--- src/rtl/multicycle_ctrl_pkg.sv ---
// Shared constants for the multicycle MIPS-subset sequencer: opcodes, functs,
// ALU codes, operand-select encodings, trap codes and the FSM state type.
package multicycle_ctrl_pkg;

    localparam logic [5:0] OP_RTYPE = 6'b000000;
    localparam logic [5:0] OP_ADDI  = 6'b001000;
    localparam logic [5:0] OP_LW    = 6'b100011;
    localparam logic [5:0] OP_SW    = 6'b101011;

    localparam logic [5:0] FN_ADD = 6'b100000;
    localparam logic [5:0] FN_SUB = 6'b100010;
    localparam logic [5:0] FN_AND = 6'b100100;
    localparam logic [5:0] FN_OR  = 6'b100101;
    localparam logic [5:0] FN_XOR = 6'b100110;
    localparam logic [5:0] FN_NOR = 6'b100111;

    localparam logic [5:0] ALU_ADD = FN_ADD;

    localparam logic [1:0] SRCB_REG  = 2'b00;
    localparam logic [1:0] SRCB_FOUR = 2'b01;
    localparam logic [1:0] SRCB_IMM  = 2'b10;

    localparam logic [1:0] DATA_WORD = 2'b11;

    localparam logic [1:0] TRAP_NONE    = 2'b00;
    localparam logic [1:0] TRAP_OPCODE  = 2'b01;
    localparam logic [1:0] TRAP_FUNCT   = 2'b10;
    localparam logic [1:0] TRAP_TIMEOUT = 2'b11;

    typedef enum logic [2:0] {
        S_FETCH,
        S_DECODE,
        S_EXEC,
        S_MEM,
        S_WB,
        S_IDLE,
        S_TRAP
    } state_t;

    function automatic logic legal_opcode(input logic [5:0] op);
        return (op == OP_RTYPE) || (op == OP_ADDI) || (op == OP_LW) || (op == OP_SW);
    endfunction

    function automatic logic legal_funct(input logic [5:0] fn);
        return (fn == FN_ADD) || (fn == FN_SUB) || (fn == FN_AND) ||
               (fn == FN_OR)  || (fn == FN_XOR) || (fn == FN_NOR);
    endfunction

endpackage

--- src/rtl/multicycle_ctrl_if.sv ---
// Unified memory port between the sequencer (master) and memory (slave).
interface multicycle_ctrl_if;
    logic       mem_read;
    logic       mem_write;
    logic       iord;
    logic [1:0] data_size;
    logic       mem_ready;

    modport master (
        output mem_read, mem_write, iord, data_size,
        input  mem_ready
    );

    modport slave (
        input  mem_read, mem_write, iord, data_size,
        output mem_ready
    );
endinterface

--- src/rtl/multicycle_ctrl_mem_wait_timer.sv ---
// Counts cycles a memory request waits for ready; expired flags the final
// permitted cycle so the caller can still honour a ready arriving on it.
module mem_wait_timer #(
    parameter int unsigned LIMIT = 16
) (
    input  logic clk,
    input  logic rst_n,
    input  logic clear,
    input  logic enable,
    output logic expired
);
    localparam int unsigned W = (LIMIT > 1) ? $clog2(LIMIT) : 1;

    logic [W-1:0] count;

    always_ff @(posedge clk or negedge rst_n) begin
        if (!rst_n) begin
            count <= '0;
        end else if (clear) begin
            count <= '0;
        end else if (enable && !expired) begin
            count <= count + 1'b1;
        end
    end

    assign expired = (count == W'(LIMIT - 1));
endmodule

--- src/rtl/multicycle_ctrl.sv ---
// Multicycle FETCH/DECODE/EXEC/MEM/WB sequencer with memory-ready stalls,
// halt at instruction boundaries and sticky traps.
module multicycle_ctrl
    import multicycle_ctrl_pkg::*;
#(
    parameter int unsigned MEM_TIMEOUT = 16,
    parameter int unsigned CNT_W       = 32
) (
    input  logic             clk,
    input  logic             rst_n,
    input  logic [5:0]       opcode,
    input  logic [5:0]       funct,
    input  logic             halt_req,
    multicycle_ctrl_if.master bus,
    output logic             pc_write,
    output logic             ir_write,
    output logic             alu_src_a,
    output logic [1:0]       alu_src_b,
    output logic [5:0]       alu_func,
    output logic             reg_dst,
    output logic             mem_to_reg,
    output logic             reg_write,
    output logic             instr_done,
    output logic [CNT_W-1:0] retired,
    output logic             halted,
    output logic             trap,
    output logic [1:0]       trap_code
);
    state_t     state, state_nxt;
    logic [1:0] trap_code_nxt;
    logic       waiting, expired, retire;
    logic       is_r, is_lw, is_sw;

    assign is_r  = (opcode == OP_RTYPE);
    assign is_lw = (opcode == OP_LW);
    assign is_sw = (opcode == OP_SW);

    assign waiting = (state == S_FETCH) || (state == S_MEM);
    assign retire  = (state == S_WB) || ((state == S_MEM) && is_sw && bus.mem_ready);

    mem_wait_timer #(.LIMIT(MEM_TIMEOUT)) u_timer (
        .clk     (clk),
        .rst_n   (rst_n),
        .clear   (!waiting || bus.mem_ready),
        .enable  (waiting && !bus.mem_ready),
        .expired (expired)
    );

    always_ff @(posedge clk or negedge rst_n) begin
        if (!rst_n) begin
            state     <= S_FETCH;
            trap_code <= TRAP_NONE;
            retired   <= '0;
        end else begin
            state     <= state_nxt;
            trap_code <= trap_code_nxt;
            if (retire) begin
                retired <= retired + CNT_W'(1);
            end
        end
    end

    always_comb begin
        state_nxt     = state;
        trap_code_nxt = trap_code;
        unique case (state)
            S_FETCH: begin
                if (bus.mem_ready) begin
                    state_nxt = S_DECODE;
                end else if (expired) begin
                    state_nxt     = S_TRAP;
                    trap_code_nxt = TRAP_TIMEOUT;
                end
            end
            S_DECODE: begin
                if (!legal_opcode(opcode)) begin
                    state_nxt     = S_TRAP;
                    trap_code_nxt = TRAP_OPCODE;
                end else if (is_r && !legal_funct(funct)) begin
                    state_nxt     = S_TRAP;
                    trap_code_nxt = TRAP_FUNCT;
                end else begin
                    state_nxt = S_EXEC;
                end
            end
            S_EXEC:  state_nxt = (is_lw || is_sw) ? S_MEM : S_WB;
            S_MEM: begin
                if (bus.mem_ready) begin
                    if (is_sw) state_nxt = halt_req ? S_IDLE : S_FETCH;
                    else       state_nxt = S_WB;
                end else if (expired) begin
                    state_nxt     = S_TRAP;
                    trap_code_nxt = TRAP_TIMEOUT;
                end
            end
            S_WB:    state_nxt = halt_req ? S_IDLE : S_FETCH;
            S_IDLE:  if (!halt_req) state_nxt = S_FETCH;
            S_TRAP:  state_nxt = S_TRAP;
            default: state_nxt = S_FETCH;
        endcase
    end

    // Strobes are also forced idle while rst_n is low so an aborted request
    // drops immediately rather than showing FETCH's read during reset.
    always_comb begin
        pc_write       = 1'b0;
        ir_write       = 1'b0;
        bus.iord       = 1'b0;
        alu_src_a      = 1'b0;
        alu_src_b      = SRCB_REG;
        alu_func       = ALU_ADD;
        reg_dst        = 1'b0;
        mem_to_reg     = 1'b0;
        reg_write      = 1'b0;
        bus.mem_read   = 1'b0;
        bus.mem_write  = 1'b0;
        bus.data_size  = DATA_WORD;
        instr_done     = 1'b0;
        if (rst_n) begin
            instr_done = retire;
            unique case (state)
                S_FETCH: begin
                    bus.mem_read = 1'b1;
                    if (bus.mem_ready) begin
                        ir_write  = 1'b1;
                        pc_write  = 1'b1;
                        alu_src_b = SRCB_FOUR;
                    end
                end
                S_EXEC: begin
                    alu_src_a = 1'b1;
                    if (is_r) begin
                        alu_src_b = SRCB_REG;
                        alu_func  = funct;
                    end else begin
                        alu_src_b = SRCB_IMM;
                    end
                end
                S_MEM: begin
                    bus.iord      = 1'b1;
                    bus.mem_read  = is_lw;
                    bus.mem_write = is_sw;
                end
                S_WB: begin
                    reg_write  = 1'b1;
                    reg_dst    = is_r;
                    mem_to_reg = is_lw;
                end
                default: ;
            endcase
        end
    end

    assign halted = (state == S_IDLE);
    assign trap   = (state == S_TRAP);
endmodule

--- src/flat_wrapper.sv ---
// flat-port wrapper written by rule: the top's interface ports become plain ports
module multicycle_ctrl_flat import multicycle_ctrl_pkg::*;
#(
    parameter int unsigned MEM_TIMEOUT = 16,
    parameter int unsigned CNT_W       = 32
)
  (clk, rst_n, opcode, funct, halt_req, pc_write, ir_write, alu_src_a, alu_src_b, alu_func, reg_dst, mem_to_reg, reg_write, instr_done, retired, halted, trap, trap_code, bus_mem_read, bus_mem_write, bus_iord, bus_data_size, bus_mem_ready);
  multicycle_ctrl_if bus_i ();
  input  logic clk;
  input  logic rst_n;
  input  logic [5:0] opcode;
  input  logic [5:0] funct;
  input  logic halt_req;
  output logic pc_write;
  output logic ir_write;
  output logic alu_src_a;
  output logic [1:0] alu_src_b;
  output logic [5:0] alu_func;
  output logic reg_dst;
  output logic mem_to_reg;
  output logic reg_write;
  output logic instr_done;
  output logic [CNT_W-1:0] retired;
  output logic halted;
  output logic trap;
  output logic [1:0] trap_code;
  output wire logic [$bits(bus_i.mem_read)-1:0] bus_mem_read;
  output wire logic [$bits(bus_i.mem_write)-1:0] bus_mem_write;
  output wire logic [$bits(bus_i.iord)-1:0] bus_iord;
  output wire logic [$bits(bus_i.data_size)-1:0] bus_data_size;
  input wire logic [$bits(bus_i.mem_ready)-1:0] bus_mem_ready;
  assign bus_mem_read = bus_i.mem_read;
  assign bus_mem_write = bus_i.mem_write;
  assign bus_iord = bus_i.iord;
  assign bus_data_size = bus_i.data_size;
  assign bus_i.mem_ready = bus_mem_ready;
  multicycle_ctrl #(.MEM_TIMEOUT(MEM_TIMEOUT), .CNT_W(CNT_W)) u_core (.clk(clk), .rst_n(rst_n), .opcode(opcode), .funct(funct), .halt_req(halt_req), .bus(bus_i), .pc_write(pc_write), .ir_write(ir_write), .alu_src_a(alu_src_a), .alu_src_b(alu_src_b), .alu_func(alu_func), .reg_dst(reg_dst), .mem_to_reg(mem_to_reg), .reg_write(reg_write), .instr_done(instr_done), .retired(retired), .halted(halted), .trap(trap), .trap_code(trap_code));
endmodule
--- config.mk ---
export PLATFORM = asap7
export DESIGN_NAME = multicycle_ctrl_flat
export DESIGN_NICKNAME = d
export VERILOG_FILES = /design/src/rtl/multicycle_ctrl_pkg.sv /design/src/rtl/multicycle_ctrl_if.sv /design/src/rtl/multicycle_ctrl_mem_wait_timer.sv /design/src/rtl/multicycle_ctrl.sv /design/src/flat_wrapper.sv
export SDC_FILE = /design/constraint.sdc
export NUM_CORES = 1
export LEC_CHECK = 0
export BUFFER_PORTS_ARGS = -buffer_cell BUFx3_ASAP7_75t_R
export CORE_AREA = 0.8 0.8 11 7.2
export CORNER = TC
export CTS_BUF_LIST = BUFx8_ASAP7_75t_R
export CTS_CLUSTER_SIZE = 30
export DETAILED_ROUTE_END_ITERATION = 8
export DIE_AREA = 0 0 11.8 8
export PLACE_DENSITY = 0.87
export SLEW_MARGIN = 20
export SYNTH_ARGS = -nofsm -noshare
export SYNTH_HDL_FRONTEND = slang
export SYNTH_SLANG_ARGS = --single-unit
--- constraint.sdc ---
# times in ps, capacitances in fF
create_clock -name clk -period 610 [get_ports clk]
set_input_delay 0 -clock clk [delete_from_list [all_inputs] [get_ports clk]]
set_output_delay 0 -clock clk [all_outputs]
set_load 0.5 [all_outputs]
==> run metrics, run 1 <==
Antenna Nets Post-Route=0; Layout area overhead=26.2%; FF+latch count, synth=41; H-tree depth=2; wire length on M4=84 um; Worst setup EP type=primary output; crit share post-route=0.528; Clock Sinks=41; CTS tree=done; Hold Vio Cnt, Final=0; status=complete, no violations; Synth Warn #=1; wl on M2=265 um; gp weighted congestion=0.601; Cell Area, Synth=36.6 um2; die area=94.4 um2; logic gate share of total power=0.386; Post-CTS Setup Bufs=0; Pleak=0.0418 uW; die width=11.8 um; P_int=159 uW; Reg power frac=0.390; crit path cell chain=INVx1 > AO32x2 > AND2x2 > BUFx3; switching share of total power=0.359; IO Count=72; TritonRoute pass-1 iters=3; fmax=3100 MHz; # resized after CTS=0; Tmin final=322 ps; Fin Setup TNS=0 ps; largest net degree at the start of global routing=42; Placed Area=44.9 um2; DR WL/cell=1.70 um; Cell Count, Final, Fillers Out=420; peak supply drop=0.00376 V; total number of vias=2,782; gr usage total=0.0959; largest cells by area after synthesis=DFFASRHQNx1 43%, XNOR2x2 11%, INVx1 5.9%, AND3x1 5.0%, AND2x2 3.8%; post-synthesis sequential area ratio=0.425; Design Area, Final=46.1 um2; Rel. slew slack=0.427; RSZ-0062 raised after global routing=false; pwr dens=5390 mW/mm2; clock transition at the registers of the reported paths=16 ps; global-route wire length before repair=1190 um; hold_ws=0.877 ps; Synth area leader=DFFASRHQNx1; M3 wire length=327 um; row cnt=23; Main synth FF type=DFFASRHQNx1; Nets=389; Synth top area share=0.425; Crit Path Max Fanout=22; CTS max path bufs=2; DP Wirelength=551 um; final wirelength=716 um; worst-skew pair later-pin latency=48 ps; max_cap viols=0; Slew Limit Fails=0; core footprint=63.0 um2; Clock Skews=2.55 ps; Die Y=8 um; gr ovfl total=0; Num CTS Buffers=5; share of cells above drive strength 1=0.382; critical path type=register to primary output; I/O Buffers=69; top-count cell post-synth=INVx1; Iter 0 DRT Violations=52; Cell variety after synth=33; post-synthesis area per instance=0.140 um2; cells after synthesis=262; Data required, critical path=610 ps; crit path DAT=322 ps; DR DRC count=0; fraction of registers with async set/reset=1.00; Worst path slowest cell=DFFASRHQNx1; Initial Utilization=0.580; Slew @ Worst Pin=183 ps; Worst setup SP type=register; diode count=0; fillers=363; placed insts=409; most frequent cells after synthesis=49 x INVx1, 41 x DFFASRHQNx1, 24 x XNOR2x2, 21 x AND3x1, 16 x AND2x2; Sw Pwr=89.3 uW; CP max stage delay=90 ps; Root Buffer=BUFx8; flop2flop setup slack=293 ps; Setup-failing EPs final=0; Vias per Instance=6.62; vias in the first global route=2,593; worst hold-check path type=input port to register; clock power share=0.224
-- power groups by stage --
stage / sequential [uW] / combinational, uW / clock [uW]
after CTS: 96.8 / 95.8 / 56.6
after detailed placement: 98.3 / 95.2 / 0
after floorplan: 92.9 / 78.2 / 0
final: 97.0 / 96.0 / 55.7
after global placement: 97.5 / 93.5 / 0
after global routing: 97.9 / 101 / 59.2
-- per-layer routing --
layer / part of all wire / global-route usage
M7: 0 / 0
M6: 0 / 0
M5: 0.053 / 0.0376
M4: 0.12 / 0.0411
M3: 0.46 / 0.172
M2: 0.37 / 0.226
-- through the flow --
step	setup WS [ps]	total power, uW	utilization
after floorplan	325	171	-
after global placement	300	191	0.712
after detailed placement	295	194	0.712
after CTS	290	249	0.731
after global routing	279	258	0.731
final	288	249	0.731
-- sequential cells by signal, summed over array words and instances (netlist names) --
| signal | count |
|---|---|
| u_core.retired | 32 |
| u_core.state | 3 |
| u_core.u_timer.count | 4 |
| u_core.trap_code | 2 |
-- worst max-delay path, delay by kind of cell, from the launching register on --
kind / cells / cell delay [ps]
AOI/OAI and AO/OA: 1 / 77
buffers and inverters: 2 / 68
DFF: 1 / 90
and+or+nand+nor: 1 / 36
-- cell type report --
type                    count  area [um2]  share of cell area
multi-input cells         161        17.9               0.389
flip-flops and latches     41        15.5               0.337
repair buffers             72        6.25               0.136
inverters                  49        2.14              0.0465
tie cells                  43        1.88              0.0408
well taps                  46        1.34              0.0291
clock buffers               5       0.875              0.0190
clock inverters             3       0.160             0.00348
-- kinds of logic (layout without fill, tap and decap cells) --
family	Yosys count	after routing	share of synthesized area
AOI/OAI and AO/OA	27	27	0.0782
xor gates and xnor gates	29	29	0.129
buffers and inverters	59	129	0.0834
DFF	41	41	0.425
other	1	43	0.00120
and+or+nand+nor	105	105	0.283
-- timing repair --
item	in CTS	in global routing
hold buffers	3	0
endpoints found under the hold margin	44	0
setup endpoints to repair	0	0
-- worst paths after layout --
kind,end,cells after the start,start
hold reg to reg,u_core.retired[30],1,u_core.retired[30]
setup reg to reg,u_core.retired[31],4,u_core.state[2]
setup / recovery,instr_done,4,u_core.state[2]
hold / removal,u_core.state[0],3,halt_req
min in group asynchronous,u_core.u_timer.count[1],3,rst_n
max in group asynchronous,u_core.retired[10],3,rst_n
-- cells in the final DEF, fill, tap and decap left out, types with 2 or more instances in the layout --
cell,Yosys,final
TIEHIx1,1,43
NAND2x1,7,7
AND2x2,16,16
AND3x1,21,21
AO21x1,8,8
BUFx8,0,5
OA21x2,9,9
OR4x2,3,3
AOI21x1,3,3
OR3x1,12,12
AND4x2,3,3
AND4x1,7,7
AND5x1,4,4
OR5x1,3,3
INVx1,49,50
INVx2,0,2
OR4x1,11,11
AND3x4,2,2
XNOR2x1,5,5
XNOR2x2,24,24
BUFx3,2,69
DFFASRHQNx1,41,41
OA211x2,2,2
NOR2x1,12,12
BUFx2,6,3
No activity file was read; power rests on OpenSTA's default activity.
==> inputs of run 2 (changes only) <==
ABC_AREA = 1   (was unset)
CORE_AREA = 0.8 0.8 11.8 7.6   (was 0.8 0.8 11 7.2)
DIE_AREA = 0 0 12.6 8.4   (was 0 0 11.8 8)
PLACE_DENSITY = 0.83   (was 0.87)
clock period = 337 ps   (was 610 ps; I/O delays follow)
==> run 2 against run 1 <==
Against the previous run:
- core utilization down 4.3 points
- combinational power rose to 2.5 times the previous value
- routed wire length up 5.9%
- non-clock buffer count up 11
- cell area up 10%
- die area up 12%
- synthesized area up 9.5%
- clock power up 120%
- via count up 3.7%
- synthesized cell count up 15%
- sequential share of layout area down 3.2 points
- largest cell class unchanged
- largest power group is now combinational cells
- highest routed layer unchanged
==> run metrics, run 2 <==
global-route wire length before repair=1230 um (+3.6%); largest cells by area after synthesis=DFFASRHQNx1 39%, NOR2x1 8.5%, NAND2x1 7.2%, INVx1 6.1%, XOR2x2 6.0%; Synth top area share=0.388 (-0.0370); most frequent cells in the layout=72 x BUFx3, 56 x INVx1, 43 x TIEHIx1; Rel. slew slack=0.697 (+0.270); Root Buffer=BUFx8; Worst setup SP type=register; crit path DAT=315 ps (-8 ps); Synth area leader=DFFASRHQNx1; most frequent cells after synthesis=56 x INVx1, 41 x DFFASRHQNx1, 39 x NOR2x1, 33 x NAND2x1, 19 x AND3x1; Placed Area=48.9 um2 (+9.1%); clock transition at the registers of the reported paths=17 ps (about the same); Design Area, Final=50.9 um2 (+10%); Clock Sinks=41 (unchanged); Crit Path Max Fanout=6 (-73%); Main synth FF type=DFFASRHQNx1; placed insts=458 (+12%); status=complete, no violations; row cnt=25 (+8.7%); Nets=441 (+13%); CTS tree=done; final wirelength=758 um (+5.9%); total number of vias=2,884 (+3.7%); gp weighted congestion=0.609 (+1.3%); crit share post-route=0.934; top-count cell post-synth=INVx1; CTS max path bufs=2 (unchanged); TritonRoute pass-1 iters=4 (+1); gr usage total=0.0913 (-0.00465); Tmin final=315 ps; Pleak=0.0431 uW (+3.2%); Tot Pwr=545 uW (+120%); worst-skew pair later-pin latency=48 ps (about the same); crit path cell chain=INVx1 > BUFx3 > NOR2x1 > NAND2x1 > NOR2x1 > INVx1 > NOR2x1 > AND2x2 > BUFx3; Multi-input gate area=21.0 um2 (+17%); DR DRC count=0 (unchanged); fraction of registers with async set/reset=1.00 (unchanged); critical path type=register to primary output; Initial Utilization=0.541 (-0.0387); FF+latch count, synth=41 (unchanged); Cell variety after synth=31 (-6.1%); post-synthesis sequential area ratio=0.388 (-0.0370); DP Wirelength=620 um (+12%); die width=12.6 um (+6.8%); vias in the first global route=2,724 (+5.1%); Data required, critical path=337 ps (-273 ps); diode count=0 (unchanged); post-synthesis area per instance=0.133 um2 (-4.3%); gr ovfl total=0 (unchanged); cells after synthesis=300 (+15%); sequential cell area=15.5 um2 (unchanged); Antenna Nets Post-Route=0 (unchanged); Synth Warn #=1 (unchanged); Die Y=8.40 um (+5.0%); Crit path buffers/inverters=4 (+2); Cell Count, Final, Fillers Out=476 (+13%); Num CTS Buffers=5 (unchanged); Clock Skews=3.32 ps (+0.768 ps); Fin Setup TNS=0 ps (unchanged); pwr dens=10,700 mW/mm2 (+98%); largest net degree at the start of global routing=25 (-40%); max FFs per register=32 (unchanged); Setup-failing EPs final=0 (unchanged); CP max stage delay=74 ps (-17 ps); share of cells above drive strength 1=0.317 (-0.0655); IO Count=72 (unchanged); commonest non-fill, non-tap cell in the layout=BUFx3; Largest regs=u_core.retired x32, u_core.u_timer.count x4, u_core.state x3; Vias per Instance=6.06 (-8.5%); Worst path slowest cell=DFFASRHQNx1; Worst setup EP type=primary output; DR WL/cell=1.59 um (-6.6%); fmax=3180 MHz; Largest Register=u_core.retired; Crit path top cell by count=NOR2x1; H-tree depth=2 (unchanged); worst hold-check path type=input port to register; Hold Vio Cnt, Final=0 (unchanged); max_cap viols=0 (unchanged); peak supply drop=0.00400 V (+6.3%); crit-path leading delay family=simple AND/OR/NAND/NOR gates; Cell Area, Synth=40.0 um2 (+9.5%); Slew Limit Fails=0 (unchanged); core footprint=74.0 um2 (+17%); Iter 0 DRT Violations=29 (-44%); I/O Buffers=69 (unchanged); fin util=0.688 (-0.0430); Layout area overhead=27.2%; fillers=420 (+16%); Slew @ Worst Pin=96.9 ps (-86.5 ps); RSZ-0062 raised after global routing=false; die area=106 um2 (+12%)
run 2: cell count changes in the layout (fill, tap and decap cells not counted), moves of 10 or more:
cell	previous run	this run
XOR2x2	0	15
NOR3x1	0	10
OR4x1	11	1
NAND2x1	7	33
NOR2x1	12	39
XNOR2x2	24	0
XOR2x1	0	12
run 2: worst paths after layout:
kind                                         start                      end  slack, ps  depth (start not counted)
max in group asynchronous                    rst_n       u_core.retired[16]        299                          4
min in group asynchronous                    rst_n       u_core.retired[10]          8                          4
hold reg to reg            u_core.u_timer.count[1]  u_core.u_timer.count[1]         58                          1
setup / recovery                   u_core.state[0]              alu_func[2]         22                          9
setup reg to reg                   u_core.state[2]       u_core.retired[19]         29                          7
hold / removal                           opcode[2]      u_core.trap_code[1]          5                          5
run 2: area by class of cell:
| cell class | count | share of cell area |
|---|---|---|
| clock inverters | 1 | 0.00114 |
| tie cells | 43 | 0.0369 |
| multi-input cells | 193 | 0.412 |
| flip-flops and latches | 41 | 0.305 |
| clock buffers | 7 | 0.0240 |
| well taps | 50 | 0.0286 |
| repair buffers | 83 | 0.141 |
| inverters | 58 | 0.0512 |
run 2: where the power goes:
part	internal [uW]	switching (uW)	total, uW	leakage, uW
Clock	71.0	48.7	120	0.00172
Combinational	111	132	242	0.0343
Sequential	153	29.4	183	0.00706
run 2: through the flow:
step,hold slack (ps),setup slack (ps)
final,4.75,22.4
after global routing,6.20,10.5
after CTS,4.28,25.1
after detailed placement,9.52,32.3
after global placement,9.49,37.7
after floorplan,-21.2,52.8
run 2: kinds of logic (layout without fill, tap and decap cells):
| family | after synthesis | in the layout | share of synthesized area |
|---|---|---|---|
| XOR/XNOR | 27 | 27 | 0.113 |
| other | 1 | 43 | 0.00109 |
| AO/OA/AOI/OAI | 25 | 25 | 0.0696 |
| flip-flops | 41 | 41 | 0.388 |
| buffers and inverters | 65 | 149 | 0.0863 |
| AND/OR/NAND/NOR | 141 | 141 | 0.342 |
run 2: routing by layer:
metal  part of all wire  wire length [um]  GRT usage  vias up
M1                    -                 -          -     1104
M2                 0.39               298      0.209     1548
M3                 0.44               334      0.171      182
M4                 0.11                86     0.0347       50
M5                0.050                38     0.0328        0
M6                    0                 0          0        0
M7                    0                 0          0        -
run 2: timing repair:
item | 4_1_cts | 5_1_grt
resized for setup | 0 | 0
hold buffers | 10 | 0
setup buffers | 0 | 0
endpoints found under the hold margin | 21 | 0
run 2: tightest hold or removal path, stage by stage:
cell and delay [ps]:
BUFx3 15, INVx1 10, AOI21x1 10, AND2x2 22
AOI21x1 9
==> inputs of run 3 (changes only) <==
CORE_AREA = 0.8 0.8 12.4 8   (was 0.8 0.8 11.8 7.6)
CTS_BUF_LIST = BUFx16f_ASAP7_75t_R   (was BUFx8_ASAP7_75t_R)
DIE_AREA = 0 0 13.2 8.8   (was 0 0 12.6 8.4)
PLACE_DENSITY = 0.81   (was 0.83)
SYNTH_HIERARCHICAL = 1   (was unset)
SYNTH_MINIMUM_KEEP_SIZE = 0   (was unset)
==> run 3 against run 2 <==
Against the previous run:
- synthesized cell count rose by 13%
- non-clock buffer count down 9
- register-to-register slack about the same
- routed wire length rose by 11%
- clock power rose by 37%
- core utilization down 1.6 points
- global-route usage is 0.078 points higher
- clock skew is 0.40 ps lower
- cell area increased by 7.1%
- combinational power fell by 4%
- highest routed layer unchanged
==> run metrics, run 3 <==
fin util=0.673 (-0.0159); fraction of registers with async set/reset=1.00 (unchanged); Pleak=0.0458 uW (+6.2%); Cell variety after synth=29 (-6.5%); Sw Pwr=220 uW (+4.8%); Largest Register=u_core/retired; Setup-failing EPs final=0 (unchanged); H-tree depth=2 (unchanged); Clock Sinks=41 (unchanged); Tmin final=309 ps (-6.08 ps); Antenna Nets Post-Route=0 (unchanged); Worst setup SP type=register; fillers=421 (+0.24%); xor and xnor area share after synthesis=0.0849 (-0.0277); post-synthesis area per instance=0.130 um2 (-2.5%); cells after synthesis=338 (+13%); worst hold-check path type=input port to register; Nets=466 (+5.7%); Rel. slew slack=0.723 (+0.0258); DP Wirelength=687 um (+11%); Worst setup EP type=register; die area=116 um2 (+9.8%); CTS tree=done; gr usage total=0.0921 (+0.000777); critical path type=register to register; crit path DAT=329 ps (+14 ps); Cell Area, Synth=44.0 um2 (+9.9%); max FFs per register=32 (unchanged); clock transition at the registers of the reported paths=11 ps (-7 ps); crit share post-route=0.916 (-0.0181); largest family of logic cells by synthesized area=simple AND/OR/NAND/NOR gates; CTS max path bufs=2 (unchanged); Crit Path Max Fanout=8 (+2); Slew Limit Fails=0 (unchanged); diode count=0 (unchanged); die width=13.2 um (+4.8%); Initial Utilization=0.542 (+0.00115); Largest regs=u_core/retired x32, u_core/u_timer/count x4, u_core/state x3; global-route wire length before repair=1350 um (+10%); I/O Buffers=69 (unchanged); Data required, critical path=357 ps (+20 ps); Vias per Instance=6.32 (+4.2%); logic gate share of total power=0.411 (-0.034); Synth top area share=0.353 (-0.0349); status=complete, no violations; Compound-Gate Fraction of Synth Area=0.0782 (+0.00867); commonest non-fill, non-tap cell in the layout=BUFx3; total number of vias=3,177 (+10%); Root Buffer=BUFx16f; clock power share=0.290 (+0.070); FF+latch count, synth=41 (unchanged); switching share of total power=0.388 (+0.00277); Slew @ Worst Pin=88.6 ps (-8.25 ps); Synth area leader=DFFASRHQNx1; RSZ-0062 raised after global routing=false; P_int=347 uW (+3.6%); IO Count=72 (unchanged); Layout area overhead=24.0%; TritonRoute pass-1 iters=4 (unchanged); Die Y=8.80 um (+4.8%); top-count cell post-synth=INVx1; largest cells by area after synthesis=DFFASRHQNx1 35%, NOR2x1 9.3%, XOR2x2 7.3%, NAND2x1 7.2%, INVx1 5.3%; share of cells above drive strength 1=0.328 (+0.0113); largest net degree at the start of global routing=24 (-4.0%); Num CTS Buffers=5 (unchanged); Adder-Cell Fraction of Synth Area=0 (unchanged); most frequent cells in the layout=71 x BUFx3, 54 x INVx1, 47 x NOR2x1; simple-gate share of the synthesized area=0.389 (+0.0471); row cnt=26 (+4.0%); max_cap viols=0 (unchanged); post-synthesis sequential area ratio=0.353 (-0.0349); Main synth FF type=DFFASRHQNx1; Fin Setup TNS=0 ps (unchanged); DR WL/cell=1.67 um (+4.9%); fmax=3240 MHz (+2.0%); Clock Skews=2.92 ps (-0.398 ps); Reg power frac=0.299 (-0.036); worst-skew pair later-pin latency=41 ps (-7 ps); Synth Warn #=34 (+33); gr ovfl total=0 (unchanged); most frequent cells after synthesis=53 x INVx1, 47 x NOR2x1, 41 x DFFASRHQNx1, 36 x NAND2x1, 26 x AND3x1; peak supply drop=0.00398 V (-0.59%); pwr dens=10,400 mW/mm2 (-2.8%); gp weighted congestion=0.604 (-0.80%); Hold Vio Cnt, Final=0 (unchanged); DR DRC count=0 (unchanged); Iter 0 DRT Violations=41 (+41%); vias in the first global route=2,934 (+7.7%); core footprint=81.1 um2 (+9.6%); final wirelength=840 um (+11%)
## run 3: cell count changes after synthesis, sizes merged, moves of 5 or more
cell / change
NAND3: +7
INV: +6
OR3: -6
AND3: +7
NOR2: +15
OAI21: +5
## run 3: per-stage QoR
step           hold WS [ps]  setup slack [ps]  instance area, um2  instances  total power, uW
2_1_floorplan         -21.2              66.3                45.8        379              351
3_3_place_gp           8.92              32.6                52.6        493              400
3_5_place_dp           9.32              27.8                52.6        493              404
4_1_cts                2.67              29.8                54.6        503              568
5_1_grt                6.35              16.9                54.6        503              587
6_report               3.88              28.5                54.6        503              567
## run 3: kinds of logic (layout without fill, tap and decap cells)
logic type,count (synthesis),count (layout)
other cells,2,43
compound gates,30,30
simple gates,168,168
xor+xnor,23,23
buf+inv,74,146
flops,41,41
## run 3: repair_timing
| action | in CTS | in global routing |
|---|---|---|
| setup buffers | 0 | 0 |
| gates resized for setup | 0 | 0 |
| hold endpoints to repair | 19 | 0 |
| hold buffers | 2 | 0 |
## run 3: power by group through the flow
stage / sequential, uW / combinational, uW / clock, uW
4_1_cts: 170 / 234 / 164
6_report: 170 / 233 / 164
3_3_place_gp: 171 / 229 / 0
5_1_grt: 172 / 246 / 169
2_1_floorplan: 163 / 187 / 0
3_5_place_dp: 172 / 232 / 0
## run 3: critical path, stage by stage, from the launching register on
cell and delay (ps):
DFFASRHQNx1 89, INVx4 18, NAND2x2 18, NOR3x1 22
AOI21x1 49, NOR2x2 40, NAND3x1 26, XOR2x1 23
## run 3: metal layers
metal / part of all wire / vias up / wire length (um) / global-route usage
M2: 0.42 / 1703 / 352 / 0.229
M1: - / 1206 / - / -
M3: 0.43 / 217 / 364 / 0.163
M4: 0.11 / 51 / 90 / 0.0315
M6: 0 / 0 / 0 / 0
M5: 0.039 / 0 / 33 / 0.0283
M7: 0 / - / 0 / 0
## run 3: path summary, 6_finish.rpt
path,startpoint,endpoint,slack (ps),depth (start not counted)
worst max-delay path,u_core/state[1],u_core/retired[31],28,7
worst min-delay path,halt_req,u_core/state[2],4,4
worst max register to register,u_core/state[1],u_core/retired[31],28,7
worst min register to register,u_core/retired[31],u_core/retired[31],61,1
max in group asynchronous,rst_n,u_core/state[2],302,3
min in group asynchronous,rst_n,u_core/retired[30],6,3
## run 3: final cells by class
class | count | area [um2] | share of cell area
multi-input cells | 221 | 24.3 | 0.445
tie cells | 43 | 1.88 | 0.0345
clock buffers | 5 | 1.60 | 0.0294
clock inverters | 3 | 0.175 | 0.00321
inverters | 64 | 3.03 | 0.0556
well taps | 52 | 1.52 | 0.0278
repair buffers | 74 | 6.50 | 0.119
flip-flops and latches | 41 | 15.5 | 0.285
